--- src/rtl/fetch_decode_buffer.sv ---
// Fetch->Decode instruction buffer: in-order FIFO of {pc, inst} pairs with flush on redirect.
// Latency: one cycle from an accepted push into an empty buffer to out_*; no comb in->out path.
// Backpressure: in_ready = !full from registered count only; a pop while full does not admit a push.
//
// Ports:
//   clk, rst_n                     clock, asynchronous active-low reset
//   in_valid/in_inst/in_pc/in_ready  Fetch side handshake and payload
//   flush                          drop every entry and this cycle's input
//   out_valid/out_inst/out_pc/out_ready  Decode side; NOP_INST / 0 presented when empty
//   count                          occupancy 0..DEPTH
//   stall_cnt                      (FETCH_DECODE_STALL_CNT_EN only) saturating count of
//                                  cycles where Decode held off a valid head
//
// Optional feature macro: FETCH_DECODE_STALL_CNT_EN
module fetch_decode_buffer #(
    parameter int                DATA_W   = 32,
    parameter int                DEPTH    = 2,
    parameter logic [DATA_W-1:0] NOP_INST = '0
) (
    input  logic                    clk,
    input  logic                    rst_n,
    input  logic                    in_valid,
    input  logic [DATA_W-1:0]       in_inst,
    input  logic [DATA_W-1:0]       in_pc,
    output logic                    in_ready,
    input  logic                    flush,
    output logic                    out_valid,
    output logic [DATA_W-1:0]       out_inst,
    output logic [DATA_W-1:0]       out_pc,
    input  logic                    out_ready,
    output logic [$clog2(DEPTH):0]  count
`ifdef FETCH_DECODE_STALL_CNT_EN
    ,
    output logic [15:0]             stall_cnt
`endif
);

    localparam int PTR_W = $clog2(DEPTH);
    localparam int CNT_W = PTR_W + 1;

    typedef struct packed {
        logic [DATA_W-1:0] pc;
        logic [DATA_W-1:0] inst;
    } entry_t;

    entry_t              r_mem [DEPTH];
    logic [PTR_W-1:0]    r_wr_ptr;
    logic [PTR_W-1:0]    r_rd_ptr;
    logic [CNT_W-1:0]    r_count;

    logic                w_push;
    logic                w_pop;
    logic                w_not_empty;
    entry_t              w_head;
    entry_t              w_wr_entry;

    // Status is derived only from the registered count so that in_ready and
    // out_valid never depend combinationally on the inputs.
    assign w_not_empty = (r_count != '0);
    assign in_ready    = (r_count != CNT_W'(DEPTH));
    assign out_valid   = w_not_empty;
    assign count       = r_count;

    // Flush suppresses both sides of the handshake for this edge.
    assign w_push = in_valid & in_ready & ~flush;
    assign w_pop  = w_not_empty & out_ready & ~flush;

    assign w_wr_entry.pc   = in_pc;
    assign w_wr_entry.inst = in_inst;

    assign w_head   = r_mem[r_rd_ptr];
    assign out_inst = w_not_empty ? w_head.inst : NOP_INST;
    assign out_pc   = w_not_empty ? w_head.pc   : '0;

    // Storage needs no reset: an entry is only observed after it was written.
    always_ff @(posedge clk) begin
        if (w_push) begin
            r_mem[r_wr_ptr] <= w_wr_entry;
        end
    end

    // DEPTH is a power of two, so natural pointer overflow is the modulo wrap.
    always_ff @(posedge clk or negedge rst_n) begin
        if (!rst_n) begin
            r_wr_ptr <= '0;
            r_rd_ptr <= '0;
            r_count  <= '0;
        end else if (flush) begin
            r_wr_ptr <= '0;
            r_rd_ptr <= '0;
            r_count  <= '0;
        end else begin
            if (w_push) begin
                r_wr_ptr <= r_wr_ptr + PTR_W'(1);
            end
            if (w_pop) begin
                r_rd_ptr <= r_rd_ptr + PTR_W'(1);
            end
            if (w_push && !w_pop) begin
                r_count <= r_count + CNT_W'(1);
            end else if (w_pop && !w_push) begin
                r_count <= r_count - CNT_W'(1);
            end
        end
    end

`ifdef FETCH_DECODE_STALL_CNT_EN
    logic [15:0] r_stall_cnt;

    // Performance counter survives flushes; only reset clears it.
    always_ff @(posedge clk or negedge rst_n) begin
        if (!rst_n) begin
            r_stall_cnt <= '0;
        end else if (w_not_empty && !out_ready && !flush && (r_stall_cnt != 16'hFFFF)) begin
            r_stall_cnt <= r_stall_cnt + 16'd1;
        end
    end

    assign stall_cnt = r_stall_cnt;
`endif

endmodule
--- config.mk ---
export PLATFORM = ihp-sg13g2
export DESIGN_NAME = fetch_decode_buffer
export DESIGN_NICKNAME = d
export VERILOG_FILES = /design/src/rtl/fetch_decode_buffer.sv
export SDC_FILE = /design/constraint.sdc
export NUM_CORES = 1
export LEC_CHECK = 0
export ABC_CLOCK_PERIOD_IN_PS = 1610
export BUFFER_PORTS_ARGS = -buffer_cell sg13g2_buf_2
export CAP_MARGIN = 10
export CORE_MARGIN = 25
export CORE_UTILIZATION = 59
export DETAILED_ROUTE_END_ITERATION = 6
export GPL_TIMING_DRIVEN = 0
export PLACE_DENSITY = 0.87
export REMOVE_ABC_BUFFERS = 1
export SLEW_MARGIN = 30
export SYNTH_ARGS = -nofsm -noshare
export SYNTH_HDL_FRONTEND = slang
export SYNTH_SLANG_ARGS = --single-unit
export TNS_END_PERCENT = 20
--- constraint.sdc ---
create_clock -name clk -period 1.61 [get_ports clk]
set_clock_uncertainty 0.05 [all_clocks]
set_input_delay 0.322 -clock clk [delete_from_list [all_inputs] [get_ports clk]]
set_output_delay 0.322 -clock clk [all_outputs]
set_load 0.01 [all_outputs]
==> flow_summary.toml, run 1 <==
[place]
dp_hpwl_um = 18100
place_congestion = 0.559
port_buffers = 136
dpl_cell_area_mm2 = 0.0132
dp.cells = 798

[setup_path]
crit_top_cell = "buf_8"
cp_slowest_cell = "dfrbpq_2"
endpoint_kind = "primary output"
path_delay_family = "buffers and inverters"
crit_start = "r_rd_ptr$_DFFE_PN0P_"
max_stage_delay_ps = 200
crit_chain = "buf_8 > buf_4 > buf_8 > nand2b_1 > a21oi_2 > buf_2"
worstPathRequired_ps = 1240
crit_type = "flip-flop to primary output"
startpoint_type = "flip-flop"
critPathBufInv = 4
crit_arrival_ps = 1230
worstReg2RegStart = "count[1]$_DFFE_PN0P_"
cp_max_fo = 8

[clocking]
h-tree-depth = 5
cts-root-buf = "buf_4"
clkLatencyLatePin_ps = 420
clock_path_buffers = 3
cts_inserted_buffers = 49
cts_tree = "built"
clkSlewWorstSetupHoldPaths_ps = 40
cts.sinks = 132

[logic_synthesis]
synth_seq_cells = 132
synth_top_cells_by_count = "132 x dfrbpq_1, 129 x mux2_1, 68 x a21oi_1, 66 x nand2b_1, 64 x nand2_1"
synth_most_common_cell = "dfrbpq_1"
syn_area_per_cell_um2 = 22.0
yosysTopAreaCell = "dfrbpq_1"
synthCells = 517
netlist.area_leader.share = 0.570
syn_area_mm2 = 0.0114
yosys_most_used_dff = "dfrbpq_1"
synth.distinct_cells = 22
yosys-top-cells-area = "dfrbpq_1 57%, mux2_1 21%, a21oi_1 5.4%, nand2b_1 5.3%, nand2_1 4.1%"
seq_area_frac_synth = 0.570
yosys_warnings = 1

[global_route]
grt_max_degree = 17
grtUsageTotal = 0.0891
antenna_found_initial = 0
overflow = 0
grt_pass1_vias = 5010
grt_first_pass_wirelength_um = 36400

[min_path]
worstHoldStart = "in_inst[15]"
holdCritPathClass = "primary input to flip-flop"

[layout]
drive_gt1_frac = 0.302
instances_no_fill = 858
fin_util = 0.790
fin_area_mm2 = 0.0149
nets = 925
antenna_cells = 0
synthToLayoutAreaGrowth_pct = 30.9

[route]
drt_iter0_drc = 197
routed_via_density = 5.42
drcViolationCount = 0
drtAntennaViolNets = 0
vias = 4648
routedWlPerCell_um = 28.9
dr.pass1.iters = 4
routed_wl_um = 24800

[sta]
final.min_clock_period_ps = 1600
setup_tns_ps = 0
setup_viol_count_final = 0
max_freq_mhz = 626
drv_fanout = 1
slew_violations = 0
finalHoldViolations = 0
period_share = 0.992
rsz0062_at_grt = "true"
worst_pin_slew_ps = 257
maxSlewHeadroom = 0.898

[job]
drv_cap = 0

[die]
die_height_um = 189
start_util = 0.603
die_w_um = 189
rows = 36
core_area_mm2 = 0.0188
nWellTaps = 0
die_area_mm2 = 0.0356
ioPinCount = 137

[power]
p_total_uw = 9560
powerDensity_mw_per_mm2 = 644
vdd_ir_drop_max_mv = 6.06
p_leak_uw = 0.383

[status]
failed_checks = "max-fanout violations"
status = "finished, violations left"
flip-flops by register name (all words and copies together), names as in the netlist:
signal    flops
r_wr_ptr      1
r_rd_ptr      1
r_mem       128
count         2
report_power, final:
group | internal, uW | switching [uW]
clock | 1480 | 956
combinational | 829 | 596
sequential | 5420 | 283
total | 7730 | 1840
final cells by class:
| cell class | instances | area (um2) |
|---|---|---|
| Fill cell | 670 | 3950 |
| Tie cell | 128 | 929 |
| Clock buffer | 49 | 856 |
| Sequential cell | 132 | 6470 |
| Multi-Input combinational cell | 341 | 4290 |
| Clock inverter | 4 | 21.8 |
| Inverter | 4 | 27.2 |
| Timing Repair Buffer | 200 | 2260 |
stage by stage:
stage	setup slack, ps	hold slack, ps
global route	-61.8	11.1
global placement	-3590	259
detailed placement	-346	260
finish	12.6	42.7
floorplan	-2010	250
CTS	-2.87	1.43
path summary, 6_finish.rpt:
| kind | to | slack (ps) | cells past startpoint |
|---|---|---|---|
| max | out_pc[9] | 10 | 6 |
| min reg2reg | r_mem[1][45]$_DFFE_PP_ | 270 | 1 |
| min in group asynchronous | count[0]$_DFFE_PN0P_ | 50 | 1 |
| max reg2reg | r_mem[0][39]$_DFFE_PP_ | 100 | 6 |
| max in group asynchronous | r_wr_ptr$_DFFE_PN0P_ | 1440 | 1 |
| min | r_mem[1][15]$_DFFE_PP_ | 40 | 2 |
layer usage:
layer / track usage / routed length, um
Metal5: 0 / 0
Metal4: 0 / 263
Metal3: 0.131 / 9990
Metal2: 0.237 / 14500
what timing repair did:
| action | CTS | global route |
|---|---|---|
| endpoints found under the hold margin | 0 | 2 |
| pin swaps | 3 | 16 |
| resized for setup | 74 | 43 |
| hold buffers | 0 | 2 |
| setup buffers | 2 | 3 |
| endpoints found under the setup margin | 113 | 97 |
cells by family after synthesis:
kind of cell | count (synthesis) | share of synthesized area
xor+xnor | 1 | 0.00128
other cells | 1 | 0.000639
buf+inv | 43 | 0.0617
compound gates | 71 | 0.0571
simple gates | 140 | 0.103
flops | 132 | 0.570
mux | 129 | 0.206
cells in the final DEF (no fill, tap or decap), drive strengths merged:
cell	n
mux2	129
nor2	3
xor2	1
nand3	1
dlygate4sd3	2
o21ai	2
nor2b	1
and2	1
a21o	1
buf	247
tiehi	128
dfrbpq	132
nand2b	66
a21oi	68
nor4	1
nand2	64
nand3b	2
nand4	1
inv	8
Note: power is estimated with default switching activity, not from simulation.
==> run 2: changes to the inputs <==
--- a/config.mk
+++ b/config.mk
@@ -5,14 +5,13 @@
 export SDC_FILE = /design/constraint.sdc
 export NUM_CORES = 1
 export LEC_CHECK = 0
-export ABC_CLOCK_PERIOD_IN_PS = 1610
+export ABC_CLOCK_PERIOD_IN_PS = 1950
 export BUFFER_PORTS_ARGS = -buffer_cell sg13g2_buf_2
 export CAP_MARGIN = 10
 export CORE_MARGIN = 25
-export CORE_UTILIZATION = 59
+export CORE_UTILIZATION = 40
 export DETAILED_ROUTE_END_ITERATION = 6
 export GPL_TIMING_DRIVEN = 0
-export PLACE_DENSITY = 0.87
 export REMOVE_ABC_BUFFERS = 1
 export SLEW_MARGIN = 30
 export SYNTH_ARGS = -nofsm -noshare
==> constraint.sdc (replaced) <==
create_clock -name clk -period 1.95 [get_ports clk]
set_clock_uncertainty 0.05 [all_clocks]
set_input_delay 0.39 -clock clk [delete_from_list [all_inputs] [get_ports clk]]
set_output_delay 0.39 -clock clk [all_outputs]
set_load 0.01 [all_outputs]
==> run 2 against run 1 <==
  * The flow still finishes with violations (max-fanout violations)
  * Flip-flop and latch count did not move
  * Cell count is 0.93% lower
  * Setup slack better by 110 ps
  * Utilization fell by 26 points
  * Critical path depth is the same
  * Die area increased by 34%
  * Sequential share of layout area grew 0.13 points
  * Worst hold slack better by 100 ps
  * Critical endpoint is now out_pc[29]
==> flow_summary.toml, run 2 (synthesized netlist as in run 1, its figures left out) <==
[status]
status = "finished, violations left"
failed_checks = "max-fanout violations"

[place]
place_congestion = 0.533
dp_slack_ps = -119
port_buffers = 136
dp_hpwl_um = 18500
dp.cells = 798

[die]
ioPinCount = 137
nWellTaps = 0
die_w_um = 218
start_util = 0.406
core_area_mm2 = 0.0279
die_height_um = 218
rows = 44
die_area_mm2 = 0.0477

[global_route]
grt_first_pass_wirelength_um = 36000
use_metal4 = 0
overflow = 0
antenna_found_initial = 0
grt_max_degree = 17
grt_pass1_vias = 5004
metal3_usage = 0.109
grtUsageTotal = 0.0671
grt_util_metal2 = 0.165
grt.busiest_layer = "Metal2"

[route]
route.metal3.wl_um = 10500
drtAntennaViolNets = 0
metal2_length_um = 12900
vias = 4435
drt_iter0_drc = 134
wl_metal4_um = 176
routed_via_density = 5.22
drcViolationCount = 0
routed_wl_um = 23600
routedWlPerCell_um = 27.8
dr.pass1.iters = 4

[power]
sequentialPowerShare = 0.514
vdd_ir_drop_max_mv = 8.67
clkPwrFrac = 0.374
switchingPower_uw = 1640
p_total_uw = 9140
p_leak_uw = 0.926
sw_frac_of_total = 0.180
p_comb_frac = 0.111
powerDensity_mw_per_mm2 = 617
p_int_uw = 7500

[layout]
fin_util = 0.530
largest_reg_flops = 128
antenna_cells = 0
drive_gt1_frac = 0.238
instances_no_fill = 850
nets = 917
layout_commonest_cell = "buf_2"
synthToLayoutAreaGrowth_pct = 30.5
regMostFlops = "r_mem"
mostFrequentLayoutCells = "146 x buf_2, 131 x dfrbpq_1, 129 x mux2_1, 128 x tiehi, 68 x a21oi_1"

[sta]
drv_fanout = 1
worst_pin_slew_ps = 318
finalHoldViolations = 0
final.min_clock_period_ps = 1830
maxSlewHeadroom = 0.873
period_share = 0.936
slew_violations = 0
setup_viol_count_final = 0
fin_ws_ps = 124
rsz0062_at_grt = "false"
holdWs_ps = 146
max_freq_mhz = 548

[setup_path]
startpoint_type = "flip-flop"
path_delay_family = "buffers and inverters"
worstReg2RegStart = "count[0]$_DFFE_PN0P_"
cp_max_fo = 8
crit_type = "flip-flop to primary output"
crit_chain = "nor2_1 > buf_2 > buf_1 > buf_2 > a21oi_1 > buf_2"
rrSetupSlack_ps = 190
max_stage_delay_ps = 240
timing.rr.end = "r_mem[0][43]$_DFFE_PP_"
critPathBufInv = 4
crit_arrival_ps = 1390
endpoint_kind = "primary output"
worstPathRequired_ps = 1510
crit_start = "count[0]$_DFFE_PN0P_"
reg2regPathDepth = 6
cp_slowest_cell = "dfrbpq_1"
crit_top_cell = "buf_2"

[clocking]
cts.sinks = 132
ctsHoldBuffers = 0
postCtsSetupBuffers = 0
clock_path_buffers = 3
clkSlewWorstSetupHoldPaths_ps = 20
clkLatencyLatePin_ps = 360
cts-root-buf = "buf_8"
cts_inserted_buffers = 49
h-tree-depth = 5
cts_tree = "built"

[min_path]
holdPathEnd = "r_wr_ptr$_DFFE_PN0P_"
worstHoldStart = "flush"
holdCritPathClass = "primary input to flip-flop"
whs_path_depth = 2

[job]
drv_cap = 0
-- run 2: cell types whose count changed in the layout (fill, tap and decap cells not counted), sizes merged --
cell,change
buf,-6
dlygate4sd3,-2
-- run 2: area by class of cell --
type	instances	area [um2]
clock buffer	49	1500
clock inverter	4	21.8
fill	1535	13100
inverter	4	27.2
multi-input combinational	341	4180
sequential	132	6470
tie	128	929
timing repair buffer	192	1680
-- run 2: worst max-delay path by stage --
stage	end	depth (start not counted)	slack (ps)
global placement	r_mem[1][13]$_DFFE_PP_	4	-3500
floorplan	r_mem[1][0]$_DFFE_PP_	4	-1670
CTS	out_pc[8]	8	20
detailed placement	r_mem[0][19]$_DFFE_PP_	7	-120
global route	r_mem[0][45]$_DFFE_PP_	6	10
finish	out_pc[29]	6	120
-- run 2: power groups by stage --
stage	Sequential (uW)	Combinational (uW)	Clock, uW
2_1_floorplan	4670	735	0
3_3_place_gp	4720	1090	0
3_5_place_dp	4730	1010	0
4_1_cts	4700	1030	3470
5_1_grt	4750	1130	3630
6_report	4700	1020	3420
-- run 2: metrics by stage --
| step | instance area (um2) | setup TNS (ps) |
|---|---|---|
| after CTS | 14800 | 0 |
| after global placement | 12800 | -476310 |
| after floorplan | 11600 | -186740 |
| final | 14800 | 0 |
| after detailed placement | 13200 | -1580 |
| after global routing | 14800 | 0 |
-- run 2: metal layers --
metal	vias to the layer above	share of wire
Metal5	-	0
Metal4	0	0.0075
Metal3	24	0.44
Metal2	2009	0.55
Metal1	2402	-
-- run 2: repair_timing --
action / 4_1_cts / 5_1_grt
resized for setup: 14 / 3
pin swaps: 0 / 0
endpoints found under the setup margin: 27 / 24
==> run 3: changes to the inputs <==
--- a/config.mk
+++ b/config.mk
@@ -5,6 +5,7 @@
 export SDC_FILE = /design/constraint.sdc
 export NUM_CORES = 1
 export LEC_CHECK = 0
+export ABC_AREA = 1
 export ABC_CLOCK_PERIOD_IN_PS = 1950
 export BUFFER_PORTS_ARGS = -buffer_cell sg13g2_buf_2
 export CAP_MARGIN = 10
==> run 3 against run 2 <==
  * The flow still finishes with violations (max-fanout violations)
  * Maximum frequency shrank 1.8%
  * Sequential share of layout area down 0.71 points
  * Routed wire length increased by 2.8%
  * Synthesized area is 2.2% higher
  * Clock-buffer cell count unchanged
  * Die area up 1.7%
  * Cell count grew 27%
  * Flip-flop and latch count is the same
  * Sequential power rose by 4%
  * Setup slack worse by 33 ps
  * Worst hold slack better by 18 ps
  * Global-route usage hardly changed
  * Highest routed layer unchanged
==> flow_summary.toml, run 3 <==
[status]
status = "finished, violations left"
failed_checks = "max-fanout violations"

[place]
dp.cells = 1025
dp_hpwl_um = 18900
dp_slack_ps = -2.74
port_buffers = 136
place_congestion = 0.519

[power]
vdd_ir_drop_max_mv = 4.96
sequentialPowerShare = 0.499
p_comb_frac = 0.152
clkPwrFrac = 0.350
powerDensity_mw_per_mm2 = 652
p_int_uw = 7690
p_leak_uw = 0.907
sw_frac_of_total = 0.217
switchingPower_uw = 2130

[route]
drcViolationCount = 0
routed_via_density = 5.01
routed_wl_um = 24300
dr.pass1.iters = 4
drt_iter0_drc = 162
drtAntennaViolNets = 0
routedWlPerCell_um = 22.5
vias = 5396

[die]
start_util = 0.411
rows = 44
die_height_um = 220
ioPinCount = 137
die_w_um = 220
core_area_mm2 = 0.0282
die_area_mm2 = 0.0485
nWellTaps = 0

[setup_path]
crit_type = "flip-flop to primary output"
critPathBufInv = 5
cp_max_fo = 8
crit_chain = "inv_1 > buf_1 > buf_1 > buf_1 > o21ai_1 > a21oi_1 > buf_2"
path_delay_family = "buffers and inverters"
cp.depth = 7
crit_top_cell = "buf_1"
cp_slowest_cell = "buf_1"
worstPathRequired_ps = 1510
crit_arrival_ps = 1420
max_stage_delay_ps = 190
reg2regPathDepth = 7
endpoint_kind = "primary output"
startpoint_type = "flip-flop"

[global_route]
overflow = 0
grt_max_degree = 17
grtUsageTotal = 0.0667
grt_first_pass_wirelength_um = 36800
grt_pass1_vias = 5639
antenna_found_initial = 0

[clocking]
cts_inserted_buffers = 49
clock_path_buffers = 3
cts_tree = "built"
clkSlewWorstSetupHoldPaths_ps = 20
h-tree-depth = 5
ctsHoldBuffers = 0
cts.sinks = 132
clkLatencyLatePin_ps = 360
cts-root-buf = "buf_8"

[layout]
fill_cells = 1644
synthToLayoutAreaGrowth_pct = 29.9
multi_input_area_mm2 = 0.00349
nets = 1144
seq_area_mm2 = 0.00647
mostFrequentLayoutCells = "194 x o21ai_1, 146 x buf_2, 139 x inv_1, 136 x nand2_1, 130 x dfrbpq_1"
largest_reg_flops = 128
antenna_cells = 0
regMostFlops = "r_mem"
drive_gt1_frac = 0.194
layout_commonest_cell = "o21ai_1"
instances_no_fill = 1077

[sta]
slew_violations = 0
drv_fanout = 1
fin_ws_ps = 91.0
max_freq_mhz = 538
setup_tns_ps = 0
final.min_clock_period_ps = 1860
finalHoldViolations = 0
period_share = 0.953
setup_viol_count_final = 0
maxSlewHeadroom = 0.922
rsz0062_at_grt = "true"
worst_pin_slew_ps = 196

[logic_synthesis]
synth.distinct_cells = 19
syn_area_mm2 = 0.0116
synthCells = 730
yosys-top-cells-area = "dfrbpq_1 56%, o21ai_1 15%, nand2_1 8.6%, inv_1 6.3%, a21oi_1 5.1%"
syn_area_per_cell_um2 = 15.9
synth_seq_cells = 132
synth_most_common_cell = "o21ai_1"
netlist.area_leader.share = 0.558
yosys_warnings = 1
yosysTopAreaCell = "dfrbpq_1"
yosys_most_used_dff = "dfrbpq_1"
synth_top_cells_by_count = "194 x o21ai_1, 137 x nand2_1, 135 x inv_1, 132 x dfrbpq_1, 65 x a21oi_1"
seq_area_frac_synth = 0.558

[job]
drv_cap = 0

[min_path]
whs_path_depth = 3
holdCritPathClass = "primary input to flip-flop"
-- run 3: final timing paths --
| check | startpoint | to | slack (ps) |
|---|---|---|---|
| min in group asynchronous | rst_n | count[1]$_DFFE_PN0P_ | 180 |
| max reg2reg | count[0]$_DFFE_PN0P_ | r_mem[0][23]$_DFFE_PP_ | 570 |
| max | r_rd_ptr$_DFFE_PN0P_ | out_pc[20] | 90 |
| min | in_inst[1] | r_mem[1][1]$_DFFE_PP_ | 160 |
| max in group asynchronous | rst_n | r_wr_ptr$_DFFE_PN0P_ | 1650 |
| min reg2reg | r_mem[0][37]$_DFFE_PP_ | r_mem[0][37]$_DFFE_PP_ | 230 |
-- run 3: metrics by stage --
step	total power (uW)	cell area [um2]	utilization	hold slack, ps
after floorplan	5770	11600	-	218
after global placement	6430	12900	0.456	227
after detailed placement	6400	13500	0.477	231
after CTS	9890	15000	0.533	137
after global routing	10300	15100	0.534	136
final	9820	15100	0.534	164
-- run 3: routing by layer --
layer	GRT usage	wire length (um)
Metal3	0.102	10000
Metal2	0.173	13900
Metal4	0	325
Metal5	0	0
-- run 3: logic make-up (layout without fill, tap and decap cells) --
group	after synthesis	count (layout)	share of synthesized area
AO/OA/AOI/OAI	260	260	0.204
buffers and inverters	186	406	0.141
AND/OR/NAND/NOR	151	151	0.0967
flip-flops	132	132	0.558
other	1	128	0.000626
-- run 3: layout make-up --
cell class,instances,area share
tie cells,128,0.0617
clock inverters,4,0.00145
inverters,136,0.0495
repair buffers,217,0.126
clock buffers,49,0.0999
multi-input cells,411,0.232
flip-flops and latches,132,0.430
-- run 3: timing repair --
item | 4_1_cts | 5_1_grt
pin swaps | 0 | 0
setup endpoints to repair | 45 | 37
gates resized for setup | 21 | 8
setup buffers | 0 | 0
-- run 3: power groups by stage --
stage	logic [uW]	clock network [uW]	registers, uW
floorplan	914	0	4860
global placement	1530	0	4900
detailed placement	1480	0	4920
CTS	1520	3480	4900
global route	1710	3610	4950
finish	1490	3430	4900
-- run 3: worst min-delay path: cells and delay by family --
kind            cells  cell delay (ps)
compound gates      1               60
buf+inv             2              100
